===== src/rtl/vme_system_controller.sv =====
// VME slot-1 system controller for the k30p card.
//   - Bus arbiter: watches BR[3:0] and BBSY, drives the BG[3:0] daisy-chain
//     heads and BCLR. Fixed priority (BR3 highest) or round robin.
//   - Global data-transfer bus timer: drives BERR when a strobed cycle is
//     never answered by DTACK or BERR.
// Ports:
//   clock, reset          system clock, async active-high reset
//   vme_br[3:0]           bus requests (active-low, async)
//   vme_bbsy              bus busy (active-low, async)
//   vme_as, vme_ds[1:0]   address / data strobes (active-low)
//   vme_dtack             DTACK (active-low)
//   vme_berr_in           backplane BERR as seen on the bus (active-low)
//   vme_bg_out[3:0]       BG[3:0]IN daisy-chain heads (active-low)
//   vme_bclr              bus clear (active-low)
//   vme_berr_out          bus-timer BERR drive (active-low)
//   grant_level           level currently / last granted
//   arb_busy              high in GRANT or BUSY
//   timeout_event         1-clock pulse on bus-timer or grant timeout
module vme_system_controller #(
    parameter int ARB_MODE      = 0,
    parameter int BUS_TIMEOUT   = 3200,
    parameter int GRANT_TIMEOUT = 255
) (
    input  logic       clock,
    input  logic       reset,
    input  logic [3:0] vme_br,
    input  logic       vme_bbsy,
    input  logic       vme_as,
    input  logic [1:0] vme_ds,
    input  logic       vme_dtack,
    input  logic       vme_berr_in,
    output logic [3:0] vme_bg_out,
    output logic       vme_bclr,
    output logic       vme_berr_out,
    output logic [1:0] grant_level,
    output logic       arb_busy,
    output logic       timeout_event
);

    typedef enum logic [1:0] {IDLE, GRANT, BUSY, RELEASE} state_t;

    localparam logic [11:0] BUS_LIMIT  = 12'(BUS_TIMEOUT);
    localparam logic [7:0]  GRANT_LAST = 8'(GRANT_TIMEOUT - 1);

    // Two-flop synchroniser for every backplane input. Idle level of all
    // these active-low lines is high, so the chain resets to ones.
    logic [9:0] sync_meta, sync_q;

    always_ff @(posedge clock or posedge reset) begin
        if (reset) begin
            sync_meta <= '1;
            sync_q    <= '1;
        end else begin
            sync_meta <= {vme_br, vme_bbsy, vme_as, vme_ds, vme_dtack, vme_berr_in};
            sync_q    <= sync_meta;
        end
    end

    logic [3:0] s_br;
    logic       s_bbsy, s_as, s_dtack, s_berr_in;
    logic [1:0] s_ds;

    assign {s_br, s_bbsy, s_as, s_ds, s_dtack, s_berr_in} = sync_q;

    // ------------------------------------------------------------------
    // Arbiter
    // ------------------------------------------------------------------
    state_t     state, state_n;
    logic [3:0] bg_n;
    logic [1:0] ptr, ptr_n, level_n, pick_level;
    logic [7:0] gcnt, gcnt_n;
    logic       bclr_n, arb_timeout, pick_valid, higher_req;

    assign pick_valid = (s_br != 4'hF);

    // Level selection. Loops run lowest-priority first so the last match
    // is the winner.
    always_comb begin
        pick_level = 2'd0;
        if (ARB_MODE == 0) begin
            for (int i = 0; i < 4; i++)
                if (!s_br[i]) pick_level = 2'(i);
        end else begin
            // search order ptr-1, ptr-2, ptr-3, ptr (2-bit wrap)
            for (int k = 4; k >= 1; k--)
                if (!s_br[ptr - 2'(k)]) pick_level = ptr - 2'(k);
        end
    end

    always_comb begin
        higher_req = 1'b0;
        for (int i = 0; i < 4; i++)
            if (!s_br[i] && i > int'(grant_level)) higher_req = 1'b1;
    end

    always_comb begin
        state_n     = state;
        bg_n        = 4'hF;
        level_n     = grant_level;
        ptr_n       = ptr;
        gcnt_n      = gcnt;
        bclr_n      = 1'b1;
        arb_timeout = 1'b0;
        case (state)
            IDLE: begin
                if (!s_bbsy) begin
                    // someone already owns the bus: track it, grant nothing
                    state_n = BUSY;
                end else if (pick_valid) begin
                    level_n = pick_level;
                    bg_n    = ~(4'b0001 << pick_level);
                    gcnt_n  = 8'd0;
                    state_n = GRANT;
                end
            end
            GRANT: begin
                bg_n = vme_bg_out;
                if (!s_bbsy) begin
                    bg_n    = 4'hF;
                    ptr_n   = grant_level;
                    state_n = BUSY;
                end else if (gcnt == GRANT_LAST) begin
                    bg_n        = 4'hF;
                    arb_timeout = 1'b1;
                    state_n     = IDLE;
                end else begin
                    gcnt_n = gcnt + 8'd1;
                end
            end
            BUSY: begin
                if (s_bbsy)
                    state_n = RELEASE;
                else if (ARB_MODE == 0 && higher_req)
                    bclr_n = 1'b0;
            end
            RELEASE: state_n = IDLE;   // dead cycle before the next grant
            default: state_n = IDLE;
        endcase
    end

    always_ff @(posedge clock or posedge reset) begin
        if (reset) begin
            state       <= IDLE;
            vme_bg_out  <= 4'hF;
            vme_bclr    <= 1'b1;
            grant_level <= 2'b11;
            ptr         <= 2'b11;
            gcnt        <= 8'd0;
        end else begin
            state       <= state_n;
            vme_bg_out  <= bg_n;
            vme_bclr    <= bclr_n;
            grant_level <= level_n;
            ptr         <= ptr_n;
            gcnt        <= gcnt_n;
        end
    end

    assign arb_busy = (state == GRANT) || (state == BUSY);

    // ------------------------------------------------------------------
    // Bus timer
    // ------------------------------------------------------------------
    logic [11:0] bcnt;
    logic        bt_clear, bt_active, bt_fire;

    // DTACK/BERR taking priority over the saturated count means a late
    // DTACK still wins against the timer.
    assign bt_clear  = (&s_ds) || !s_dtack || !s_berr_in;
    assign bt_active = !s_as && !bt_clear;
    assign bt_fire   = !bt_clear && (bcnt == BUS_LIMIT) && vme_berr_out;

    always_ff @(posedge clock or posedge reset) begin
        if (reset) begin
            bcnt          <= 12'd0;
            vme_berr_out  <= 1'b1;
            timeout_event <= 1'b0;
        end else begin
            if (bt_clear)
                bcnt <= 12'd0;
            else if (bt_active && bcnt != BUS_LIMIT)
                bcnt <= bcnt + 12'd1;

            // BERR is held until the master drops its data strobes
            if (&s_ds)
                vme_berr_out <= 1'b1;
            else if (bt_fire)
                vme_berr_out <= 1'b0;

            timeout_event <= arb_timeout | bt_fire;
        end
    end

endmodule


===== config.mk =====
export PLATFORM = ihp-sg13g2
export DESIGN_NAME = vme_system_controller
export DESIGN_NICKNAME = d
export VERILOG_FILES = /design/src/rtl/vme_system_controller.sv
export SDC_FILE = /design/constraint.sdc
export NUM_CORES = 1
export LEC_CHECK = 0
export BUFFER_PORTS_ARGS = -buffer_cell sg13g2_buf_1
export CORE_UTILIZATION = 62
export DETAILED_ROUTE_END_ITERATION = 7
export PLACE_DENSITY_LB_ADDON = 0.3
export SLEW_MARGIN = 40
export SYNTH_ARGS = -nofsm -noshare
export SYNTH_HDL_FRONTEND = slang
export SYNTH_SLANG_ARGS = --single-unit

===== constraint.sdc =====
create_clock -name clock -period 2.4 [get_ports clock]
set_clock_uncertainty 0.2 [all_clocks]
set_input_delay 0.12 -clock clock [delete_from_list [all_inputs] [get_ports clock]]
set_output_delay 0.12 -clock clock [all_outputs]
set_load 0.03 [all_outputs]

* After elaboration in Yosys (flattened, before gate mapping) *
Index checks and enable logic that the tools add are counted.

word-level totals
  logic and storage cells = 89
  flip-flop bits (word level) = 51
  output and inout port bits = 10
  input port bits = 12

cells by class
  $lt $le $gt $ge = 3
  shift operators = 1
  reductions and logical operators = 25
  bitwise operators = 2
  equal/unequal tests = 14
  add/sub/neg operators = 2
  mux-type cells = 32

operator list
  kind                                            number
  two-way mux 8 bit                               4
  two-way mux 12 bit                              2
  two-way mux 4 bit                               4
  one-hot mux 8 bit (2 select lines)              1
  two-way mux 2 bit                               7
  adder 12 x 1 -> 12 bit (second input constant)  1
  equality test 12 bit (second input constant)    1
  two-way mux 1 bit                               12
  inequality test 12 bit (second input constant)  1
  inequality test 2 bit (second input constant)   5
  adder 8 x 1 -> 8 bit (second input constant)    1
  equality test 8 bit (second input constant)     1
  one-hot mux 2 bit (4 select lines)              1
  one-hot mux 4 bit (2 select lines)              1
  logical AND 1 bit                               7
  logical NOT 1 bit                               7
  inequality test 3 bit (second input constant)   2
  AND reduction 3 bit                             2
  nonzero test 2 bit                              3
  AND reduction 5 bit                             1
  equality test 2 bit (second input constant)     2
  > comparator 2 bit (first input constant)       2
  inequality test 4 bit (second input constant)   1
  inverter 4 bit                                  1
  7 further kinds                                 9

* Logic depth before layout (Yosys ltp) *
Gate-level depths: netlist of run 1.

  depth in word-level cells = 8
  gate-level depth with buffers = 5
  mapped depth without buffers = 4

* Worst setup path after synthesis of run 1 *
Ideal clock, no wire load.

  path type = register to register
  start = register gcnt[7]
  end = register gcnt[7]
  buffers on the path = 0
  cell stages (with the launch flop) = 5
  data arrival time = 856 ps
  slack = 1,227 ps
  data required time = 2,083 ps
  setup time = 117 ps
  period minus slack after synthesis = 1,173 ps
  cell sequence = dfrbpq_1 nand4_1 nor4_2 a21o_1 a21o_1

on the way
  cells in the longest elaborated chain, start to end = 4
  elaborated cells between the ends (all ways) = 7
  those cells by class = add/sub: 1; eq/ne: 2; mux: 3; reduce/logical: 1

RTL lines
  what                                RTL line  source
  from (decl)                         71        logic [7:0] gcnt, gcnt_n;
  from (signal assigned)              155       gcnt <= gcnt_n;
  adder 8 x 1 -> 8 bit                127       gcnt_n = gcnt + 8'd1;
  two-way mux 8 bit                   122       end else if (gcnt == GRANT_LAST) begin
  two-way mux 8 bit                   118       if (!s_bbsy) begin
  one-hot mux 8 bit (2 select lines)  104       case (state)

Several ways; a longest one is shown, not always the timed one. The select of a mux whose other input is x is not followed.
A chain may end at the register's enable or synchronous reset.

* Worst setup path in the final report of run 1 *
  start = register state[0]
  end = register vme_bg_out[3]

on the way
  cells in the longest elaborated chain, start to end = 2
  elaborated cells between the ends (all ways) = 4
  those cells by class = eq/ne: 2; mux: 1; reduce/logical: 1

RTL lines
  what                                                                         RTL line  source
  from (decl)                                                                  68        state_t state, state_n;
  from (signal assigned)                                                       150       state <= state_n;
  equality test 2 x 1 -> 1 bit or logical NOT 2 bit (tied branches)            104
  one-hot mux 4 bit (2 select lines) or inequality test 3 bit (tied branches)  n/a
  to (signal assigned)                                                         151       vme_bg_out <= bg_n;
  to (decl)                                                                    32        output logic [3:0] vme_bg_out,

Several ways; a longest one is shown, not always the timed one.

==> results of run 1 <==
[registers in the layout, summed over array words and instances, names as in the netlist]
signal         count
timeout_event      1
vme_bclr           1
state              2
sync_q            10
bcnt              12
vme_bg_out         4
vme_berr_out       1
gcnt               8
grant_level        2
sync_meta         10
[power groups by stage]
stage | combinational [uW] | sequential [uW] | clock (uW)
6_report | 220 | 1260 | 322
5_1_grt | 245 | 1270 | 363
4_1_cts | 221 | 1260 | 333
3_5_place_dp | 204 | 1280 | 0
3_3_place_gp | 202 | 1280 | 0
2_1_floorplan | 162 | 1270 | 0
[how the worst max path moves through the flow]
stage / startpoint / end / slack, ns / cells after the start
final: state[0] / vme_bg_out[3] / 1.0 / 5
after global routing: state[0] / vme_bg_out[3] / 0.86 / 5
after CTS: state[0] / vme_bg_out[3] / 1.01 / 5
after detailed placement: state[0] / vme_bg_out[3] / 1.03 / 5
after global placement: state[0] / vme_bg_out[3] / 1.10 / 5
after floorplan: reset / bcnt[0] / 0.98 / 1
[timing repair]
item / CTS / global route
setup buffers: 0 / 0
hold buffers: 16 / 0
hold endpoints to repair: 17 / 0
[through the flow]
stage                     util, %  cell area, sq um  total power, uW  instances  setup slack (ns)
after floorplan                 -              3977             1430        214            0.9798
after global placement      69.49              4186             1480        244             1.100
after detailed placement    69.49              4186             1484        244             1.033
after CTS                   76.45              4605             1817        274             1.007
after global routing        76.45              4605             1878        274            0.8631
final                       76.45              4605             1807        274            0.9980
[final cells by class]
type / count / area (sq um) / area share [%]
sequential: 51 / 2498 / 54.26
multi-input combinational: 124 / 1250 / 27.15
timing repair buffer: 50 / 508.0 / 11.03
inverter: 35 / 190.5 / 4.137
clock buffer: 9 / 130.6 / 2.837
clock inverter: 5 / 27.22 / 0.5910
[cell families after synthesis]
| group | after synthesis | synth area share (%) |
|---|---|---|
| AO/OA/AOI/OAI | 31 | 7.979 |
| XOR/XNOR | 11 | 4.015 |
| buffers and inverters | 39 | 5.748 |
| flip-flops | 51 | 62.82 |
| multiplexers | 4 | 1.825 |
| AND/OR/NAND/NOR | 78 | 17.61 |
[placed cells by master, fill, tap and decap left out, types with 5 or more instances in the layout]
cell type / instances
a22oi_1: 5
buf_1: 34
buf_4: 9
dfrbpq_1: 51
dlygate4sd3_1: 16
inv_1: 40
nand2_1: 11
nand2b_1: 7
nand3_1: 5
nand4_1: 7
nor2_1: 22
nor3_1: 9
o21ai_1: 17
xnor2_1: 9
[metal layers]
layer	wire, um	part of all wire, %	up-vias
Metal1	-	-	862
Metal2	3152	56	692
Metal3	2422	43	13
Metal4	62	1.1	2
Metal5	8	0.14	-
==> impl_metrics.csv, run 1 <==
group,metric,value,unit
floorplan,die_x,115.1,um
clock_tree,tritoncts,"done",
hold_path,number_of_cells_on_the_worst_hold_path,0,
floorplan,die_area,13250,sq um
layout,areaGrowthSynthToFinish,15.78,%
synth,synth_sequential_area_ratio,62.82,%
clock_tree,cts_inserted_buffers,9,
status,outcome,"finished, violations left",
pwr,switchingPower,350.9,uW
critical_path,critical-path-top-cell-by-count,"nand2b_1",
grt,grt_util_all_layers,6.475,%
sta,setup-violations-final,0,
pwr,p_int,1456,uW
critical_path,worstReg2RegEnd,"vme_bg_out[3]",
critical_path,cp-end-kind,"register",
clock_tree,cts_max_path_buffers,2,
clock_tree,clkSinkCount,51,
job,drv.max_cap_violation_count,0,
synth,mappedNetlistArea,3977,sq um
pwr,power.static_leakage,0.1181,uW
critical_path,critical_path_buf_inv_count,1,
drt,routed_via_density,5.726,
synth,synthDistinctLibCells,28,
floorplan,core_area,6024,sq um
sta,finalMaxSlewViolations,0,
drt,detailedRoute.firstIterationViolations,45,
synth,yosys.area.top_type,"dfrbpq_1",
clock_tree,clk-insertion-delay-late,0.23,ns
clock_tree,ctsResizeCount,0,
clock_tree,cts_max_level,3,
layout,nets,283,
critical_path,crit_path_max_incr_delay,0.24,ns
pwr,power.combinational.fraction,12.2,%
hold_path,min-delay-start,"sync_meta[0]",
synth,synth_area_per_cell,18.58,sq um
drt,remaining_drc_errors,0,
floorplan,floorplan.initialDensity,66.02,%
sta,finalHoldViolCount,2,
critical_path,worstSetupStartpointType,"register",
synth,synth_fp_nets,226,
clock_tree,path_clk_slew,0.05,ns
sta,fin_setup_tns,0,ns
grt,globalRouteOverflowTotal,0,
critical_path,timing.reg2reg.setup_slack,1.0,ns
layout,insertedDiodeCount,0,
hold_path,whs_endpoint,"sync_q[0]",
floorplan,boundaryPins,22,
floorplan,tapCellCount,0,
grt,metal3_routing_resource_usage_after_global_routing,9.955,%
place,portBuffers,21,
sta,slew_headroom,86.01,%
floorplan,rows,20,
pwr,clock_power_share,17.8,%
drt,firstDrtPassIters,4,
synth,yosys.cell_count.top_type,"dfrbpq_1",
layout,fillers,233,
place,dp_hpwl,3.728,mm
grt,globalRoute.busiestLayer,"Metal2",
sta,pins_over_their_fanout_limit,0,
critical_path,cp_slowest_cell,"dfrbpq_1",
floorplan,die-height,115.1,um
sta,finalHoldWorstSlack,-0.004067,ns
sta,worstMarginPinSlew,0.3507,ns
critical_path,critical_path_required,2.29,ns
synth,yosys-top-cells-count,"dfrbpq_1, inv_1, nor2_1",
grt,initial_antenna_violation_count,0,
synth,synth_ff_type,"dfrbpq_1",
critical_path,r2r.worst_path.cells,5,
critical_path,path_max_fanout,8,
grt,pin_count_of_the_biggest_net_entering_global_routing,9,
grt,first_global_vias,1605,
synth,synthDominantCellAreaShare,62.82,%
layout,drive_above_1_share,4.015,%
synth,synthesis.yosys.warnings,1,
status,failed_checks,"hold timing",
pwr,power.density_cell_area,392.4,nW/um^2
sta,fin_crit_sh,58.42,%
critical_path,rr_startpoint,"state[0]",
grt,global_route.usage.metal4,0,%
drt,drt.antenna.violating_nets,0,
drt,wire_per_inst,20.60,um
pwr,power.switching_fraction,19.42,%
sta,fmax,713.3,MHz
critical_path,worstPathArrival,1.29,ns
synth,syn-instance-count,214,
synth,ys_top_cells_by_area,"dfrbpq_1, inv_1, nor2_1",
grt,grtUsagemetal2,16.75,%
pwr,worst_ir_drop_vdd,3.861,mV
place,gp_routability_congestion,0.4899,
synth,synth.ff_latch_count,51,
critical_path,timing_worst_setup_path_type,"register to register",
critical_path,timing.critical_path.cells,"buf_1, nand2b_1, nor2_2, nand2b_1, o21ai_1",
clock_tree,cts_root_buf,"buf_4",
sta,rsz0062_at_grt,"no",
hold_path,worstHoldPathType,"register to register",
pwr,power.sequential.fraction,70.0,%
critical_path,critical_path.top_delay_family,"simple AND/OR/NAND/NOR gates",
drt,dr_total_vias,1569,
sta,final.min_clock_period,1.402,ns
drt,finalWirelength,5.645,mm
grt,first_pass_grt_wire_length,9.439,mm
(Power assumes the default switching activity.)
==> run 2: changes to the inputs <==
--- a/config.mk
+++ b/config.mk
@@ -5,8 +5,9 @@
 export SDC_FILE = /design/constraint.sdc
 export NUM_CORES = 1
 export LEC_CHECK = 0
+export ABC_AREA = 1
 export BUFFER_PORTS_ARGS = -buffer_cell sg13g2_buf_1
-export CORE_UTILIZATION = 62
+export CORE_UTILIZATION = 57
 export DETAILED_ROUTE_END_ITERATION = 7
 export PLACE_DENSITY_LB_ADDON = 0.3
 export SLEW_MARGIN = 40
==> constraint.sdc (replaced) <==
create_clock -name clock -period 1.4 [get_ports clock]
set_clock_uncertainty 0.2 [all_clocks]
set_input_delay 0.07 -clock clock [delete_from_list [all_inputs] [get_ports clock]]
set_output_delay 0.07 -clock clock [all_outputs]
set_load 0.03 [all_outputs]
==> impl_metrics.csv, run 2 <==
group,metric,value,unit
status,outcome,"finished, violations left",
status,failed_checks,"hold timing",
grt,globalRouteOverflowTotal,0,
pwr,p_int,2445,uW
sta,fin_setup_tns,0,ns
pwr,switchingPower,543.2,uW
sta,worst_slack,0.1139,ns
place,dp_slack,0.06813,ns
drt,dr_total_vias,1675,
pwr,power.static_leakage,0.1459,uW
grt,initial_antenna_violation_count,0,
sta,fmax,777.5,MHz
synth,synthDominantCellAreaShare,62.17,%
synth,yosys-top-cells-count,"dfrbpq_1, inv_1, nand2_1",
floorplan,die_x,119.0,um
pwr,clock_power_share,18.3,%
layout,fillers,302,
critical_path,worstSetupStartpointType,"register",
drt,firstDrtPassIters,4,
floorplan,boundaryPins,22,
layout,layout_common_cells,"dfrbpq_1, inv_1, nand2_1",
synth,synthDistinctLibCells,22,
layout,nets,312,
clock_tree,cts_inserted_buffers,9,
layout,insertedDiodeCount,0,
pwr,power.density_cell_area,635.6,nW/um^2
clock_tree,path_clk_slew,0.05,ns
synth,syn-instance-count,240,
drt,wire_per_inst,18.87,um
drt,detailedRoute.firstIterationViolations,45,
synth,yosys.area.top_type,"dfrbpq_1",
critical_path,crit_path_max_incr_delay,0.25,ns
sta,worstMarginPinSlew,0.2141,ns
synth,ys_top_cells_by_area,"dfrbpq_1, nand2_1, inv_1",
pwr,worst_ir_drop_vdd,7.145,mV
drt,drt.antenna.violating_nets,0,
pwr,power.sequential.fraction,71.5,%
floorplan,die_area,14150,sq um
sta,setup-violations-final,0,
critical_path,critical_path.top_delay_family,"simple AND/OR/NAND/NOR gates",
grt,grt_util_all_layers,6.094,%
critical_path,cp_slowest_cell,"dfrbpq_1",
critical_path,worstPathArrival,1.19,ns
sta,rsz0062_at_grt,"no",
synth,synthesis.yosys.warnings,1,
synth,synth_fp_nets,252,
pwr,power.switching_fraction,18.18,%
floorplan,tapCellCount,0,
critical_path,timing.critical_path.cells,"nor2_2, inv_1, nor2_1, nor2_2, buf_4, nand3b_1, o21ai_1",
clock_tree,cts_root_buf,"buf_4",
pwr,total_power,2988,uW
sta,finalHoldViolCount,1,
place,portBuffers,21,
critical_path,cp-end-kind,"register",
synth,synth_sequential_area_ratio,62.17,%
grt,pin_count_of_the_biggest_net_entering_global_routing,9,
synth,synth.ff_latch_count,51,
sta,finalHoldWorstSlack,-0.0003121,ns
clock_tree,post_cts.repair.setup_buffers,0,
drt,routed_via_density,5.528,
synth,synth_ff_type,"dfrbpq_1",
sta,final.min_clock_period,1.286,ns
drt,remaining_drc_errors,0,
critical_path,critical-path-top-cell-by-count,"nor2_2",
synth,synth_area_per_cell,16.75,sq um
layout,final_cells,303,
place,dp_hpwl,4.163,mm
clock_tree,clkSinkCount,51,
floorplan,floorplan.initialDensity,60.62,%
layout,areaGrowthSynthToFinish,16.98,%
hold_path,worstHoldPathType,"register to register",
critical_path,path_max_fanout,8,
pwr,power.combinational.fraction,10.2,%
drt,finalWirelength,5.719,mm
critical_path,timing_worst_setup_path_type,"register to register",
synth,yosys.cell_count.top_type,"dfrbpq_1",
critical_path,critical_path_buf_inv_count,2,
layout,max_flop_register,"bcnt",
place,placement.cell_area,4238,sq um
job,drv.max_cap_violation_count,0,
layout,seqCellArea,2498,sq um
layout,drive_above_1_share,8.581,%
layout,stdcell_area,4701,sq um
floorplan,core_area,6630,sq um
sta,fin_crit_sh,91.86,%
floorplan,die-height,119.0,um
synth,mappedNetlistArea,4019,sq um
layout,largest_register_ff_count,12,
clock_tree,clk-insertion-delay-late,0.23,ns
clock_tree,cts_max_path_buffers,2,
sta,slew_headroom,91.46,%
floorplan,rows,21,
layout,mostFrequentLayoutCell,"dfrbpq_1",
place,gp_routability_congestion,0.4746,
sta,finalMaxSlewViolations,0,
clock_tree,tritoncts,"done",
critical_path,critical_path_required,1.30,ns
layout,largestRegisters,"bcnt: 12 flops, sync_meta: 10 flops, sync_q: 10 flops",
sta,pins_over_their_fanout_limit,0,
place,dp.cells,271,
layout,total_area_of_multi_input_combinational_cells,1245,sq um
grt,first_pass_grt_wire_length,9.784,mm
clock_tree,cts_max_level,3,
grt,first_global_vias,1791,
[run 2: final cells by class]
type	instances	area share (%)
timing repair buffer	51	11.58
sequential	51	53.15
clock inverter	5	0.5789
clock buffer	9	2.779
inverter	46	5.442
multi-input combinational	141	26.48
[run 2: final timing paths]
check,start,end,slack [ns],cells after the start
hold reg to reg,sync_meta[7],sync_q[7],-0.0003,0
min in group asynchronous,reset,sync_meta[0],0.27,3
setup / recovery,state[1],gcnt[2],0.11,7
setup reg to reg,state[1],gcnt[2],0.11,7
max in group asynchronous,reset,timeout_event,0.29,5
hold / removal,sync_meta[7],sync_q[7],-0.0003,0
[run 2: repair_timing]
item                                    CTS  global route
hold buffers                             18             0
gates resized for setup                   0             3
endpoints found under the setup margin    0             4
hold endpoints to repair                 18             0
[run 2: cells by family (layout without fill, tap and decap cells)]
family,Yosys count,in the layout,synth area share (%)
buffers and inverters,48,111,6.953
and+or+nand+nor,101,101,21.45
AOI/OAI and AO/OA,38,38,8.711
DFF,51,51,62.17
xor gates and xnor gates,2,2,0.7224
[run 2: through the flow]
step / utilization [%] / hold slack (ns)
final: 70.91 / -0.0003121
after global routing: 70.91 / 0.005529
after CTS: 70.74 / 0.0005087
after detailed placement: 63.93 / -0.02116
after global placement: 63.93 / -0.02201
after floorplan: - / -0.07916
[run 2: power by group through the flow]
stage / combinational (uW) / sequential (uW) / clock (uW)
after floorplan: 196 / 2150 / 0
after global routing: 337 / 2140 / 634
after CTS: 301 / 2140 / 565
after detailed placement: 271 / 2160 / 0
after global placement: 264 / 2160 / 0
final: 303 / 2140 / 547
[run 2: per-layer routing]
layer   vias to the layer above  wire length, um  track usage (%)
Metal1                      926                -                -
Metal2                      725             3022            14.81
Metal3                       24             2602            10.11
Metal4                        0               94                0
Metal5                        -                0                0
==> run 3: changes to the inputs <==
--- a/config.mk
+++ b/config.mk
@@ -7,7 +7,10 @@
 export LEC_CHECK = 0
 export ABC_AREA = 1
 export BUFFER_PORTS_ARGS = -buffer_cell sg13g2_buf_1
-export CORE_UTILIZATION = 57
+export CAP_MARGIN = 40
+export CELL_PAD_IN_SITES_DETAIL_PLACEMENT = 2
+export CELL_PAD_IN_SITES_GLOBAL_PLACEMENT = 2
+export CORE_UTILIZATION = 39
 export DETAILED_ROUTE_END_ITERATION = 7
 export PLACE_DENSITY_LB_ADDON = 0.3
 export SLEW_MARGIN = 40
==> impl_metrics.csv, run 3 (same netlist as run 2, synthesis figures left out) <==
group,metric,value,unit
critical_path,cp-end-kind,"register",
sta,finalMaxSlewViolations,0,
critical_path,worstSetupStartpointType,"register",
clock_tree,clkSinkCount,51,
hold_path,number_of_cells_on_the_worst_hold_path,0,
sta,slew_headroom,91.24,%
layout,nets,317,
critical_path,crit_path_max_incr_delay,0.22,ns
status,outcome,"finished, violations left",
pwr,power.density_cell_area,633.7,nW/um^2
critical_path,critical_path_required,1.31,ns
drt,detailedRoute.firstIterationViolations,80,
sta,finalHoldWorstSlack,-0.001506,ns
clock_tree,cts_inserted_buffers,9,
clock_tree,cts_root_buf,"buf_4",
critical_path,r2r.worst_path.cells,8,
clock_tree,cts_max_level,3,
drt,drt.antenna.violating_nets,0,
layout,drive_above_1_share,12.01,%
sta,worstMarginPinSlew,0.2196,ns
grt,pin_count_of_the_biggest_net_entering_global_routing,9,
grt,initial_antenna_violation_count,0,
pwr,clock_power_share,18.3,%
grt,first_global_vias,1895,
grt,first_pass_grt_wire_length,11.86,mm
floorplan,tapCellCount,0,
floorplan,floorplan.initialDensity,40.57,%
layout,max_flop_register,"bcnt",
sta,final.min_clock_period,1.303,ns
pwr,power.static_leakage,0.3330,uW
layout,areaGrowthSynthToFinish,18.37,%
clock_tree,clk-insertion-delay-late,0.23,ns
floorplan,die-height,136.5,um
hold_path,worstHoldPathType,"register to register",
clock_tree,tritoncts,"done",
drt,finalWirelength,7.117,mm
drt,wire_per_inst,23.11,um
floorplan,die_x,136.5,um
layout,layout_common_cells,"inv_1, dfrbpq_1, buf_1",
place,gp_routability_congestion,0.4647,
drt,dr_total_vias,1675,
status,failed_checks,"hold timing",
critical_path,timing.critical_path.cells,"nor2_2, nand3b_1, o21ai_1, nor2_2, buf_4, nand2_1, nand2_1, nand2b_1",
drt,remaining_drc_errors,0,
grt,globalRouteOverflowTotal,0,
place,dp_hpwl,5.550,mm
floorplan,rows,26,
sta,finalHoldViolCount,1,
grt,grt_util_all_layers,5.789,%
floorplan,die_area,18640,sq um
pwr,power.combinational.fraction,10.7,%
pwr,p_int,2453,uW
clock_tree,path_clk_slew,0.05,ns
pwr,power.switching_fraction,18.62,%
floorplan,boundaryPins,22,
sta,fin_setup_tns,0,ns
clock_tree,cts_max_path_buffers,2,
sta,pins_over_their_fanout_limit,0,
pwr,worst_ir_drop_vdd,5.683,mV
job,drv.max_cap_violation_count,0,
critical_path,worstPathArrival,1.21,ns
place,portBuffers,21,
sta,setup-violations-final,0,
critical_path,path_max_fanout,4,
layout,largest_register_ff_count,12,
layout,largestRegisters,"bcnt: 12 flops, sync_meta: 10 flops, sync_q: 10 flops",
critical_path,cp_slowest_cell,"dfrbpq_1",
pwr,total_power,3015,uW
pwr,power.sequential.fraction,71.0,%
drt,firstDrtPassIters,4,
pwr,switchingPower,561.4,uW
drt,routed_via_density,5.438,
sta,fmax,767.7,MHz
floorplan,core_area,9907,sq um
critical_path,timing_worst_setup_path_type,"register to register",
sta,fin_crit_sh,93.04,%
layout,insertedDiodeCount,0,
## run 3: timing repair
action                                  4_1_cts  5_1_grt
endpoints found under the hold margin        12        0
endpoints found under the setup margin        0       13
gates resized for setup                       0        8
setup buffers                                 0        4
hold buffers                                 12        0
## run 3: worst max-delay path, delay by kind of cell (launching register included)
family                 cells  cell delay, ns
AND/OR/NAND/NOR            6            0.51
flip-flops                 1            0.22
AO/OA/AOI/OAI              1            0.17
buffers and inverters      1            0.09
## run 3: power groups by stage
stage	Combinational, uW	Sequential [uW]	Clock (uW)
floorplan	196	2150	0
global placement	286	2160	0
detailed placement	299	2170	0
CTS	321	2140	575
global route	366	2150	636
finish	322	2140	551
## run 3: final cells by class
cell class | count | area [sq um]
Inverter | 46 | 257.6
Clock buffer | 9 | 130.6
Sequential cell | 51 | 2502
Timing Repair Buffer | 56 | 577.0
Fill cell | 657 | 5149
Multi-Input combinational cell | 141 | 1263
Clock inverter | 5 | 27.22
## run 3: routing by layer
metal	vias up	wire length [um]	share of wire, %	track usage (%)
Metal4	0	61	0.86	0
Metal3	7	2720	38	8.267
Metal5	-	0	0	0
Metal1	930	-	-	-
Metal2	738	4336	61	15.77
## run 3: stage by stage
step	setup WS, ns	instances	cell area (sq um)	hold slack, ns	util, %
after floorplan	0.02978	240	4019	-0.07916	-
after global placement	0.09598	278	4340	-0.02405	43.81
after detailed placement	0.05722	278	4340	-0.02081	43.81
after CTS	0.03508	304	4694	0.0005340	47.38
after global routing	-0.003315	308	4757	0.002103	48.02
final	0.09741	308	4757	-0.001506	48.02
## run 3: path summary, 6_finish.rpt
kind / startpoint / endpoint / slack (ns)
hold reg to reg: sync_meta[9] / sync_q[9] / -0.002
hold / removal: sync_meta[9] / sync_q[9] / -0.002
min in group asynchronous: reset / bcnt[2] / 0.03
max in group asynchronous: reset / grant_level[0] / 0.68
setup / recovery: sync_q[9] / gcnt[7] / 0.1
setup reg to reg: sync_q[9] / gcnt[7] / 0.1
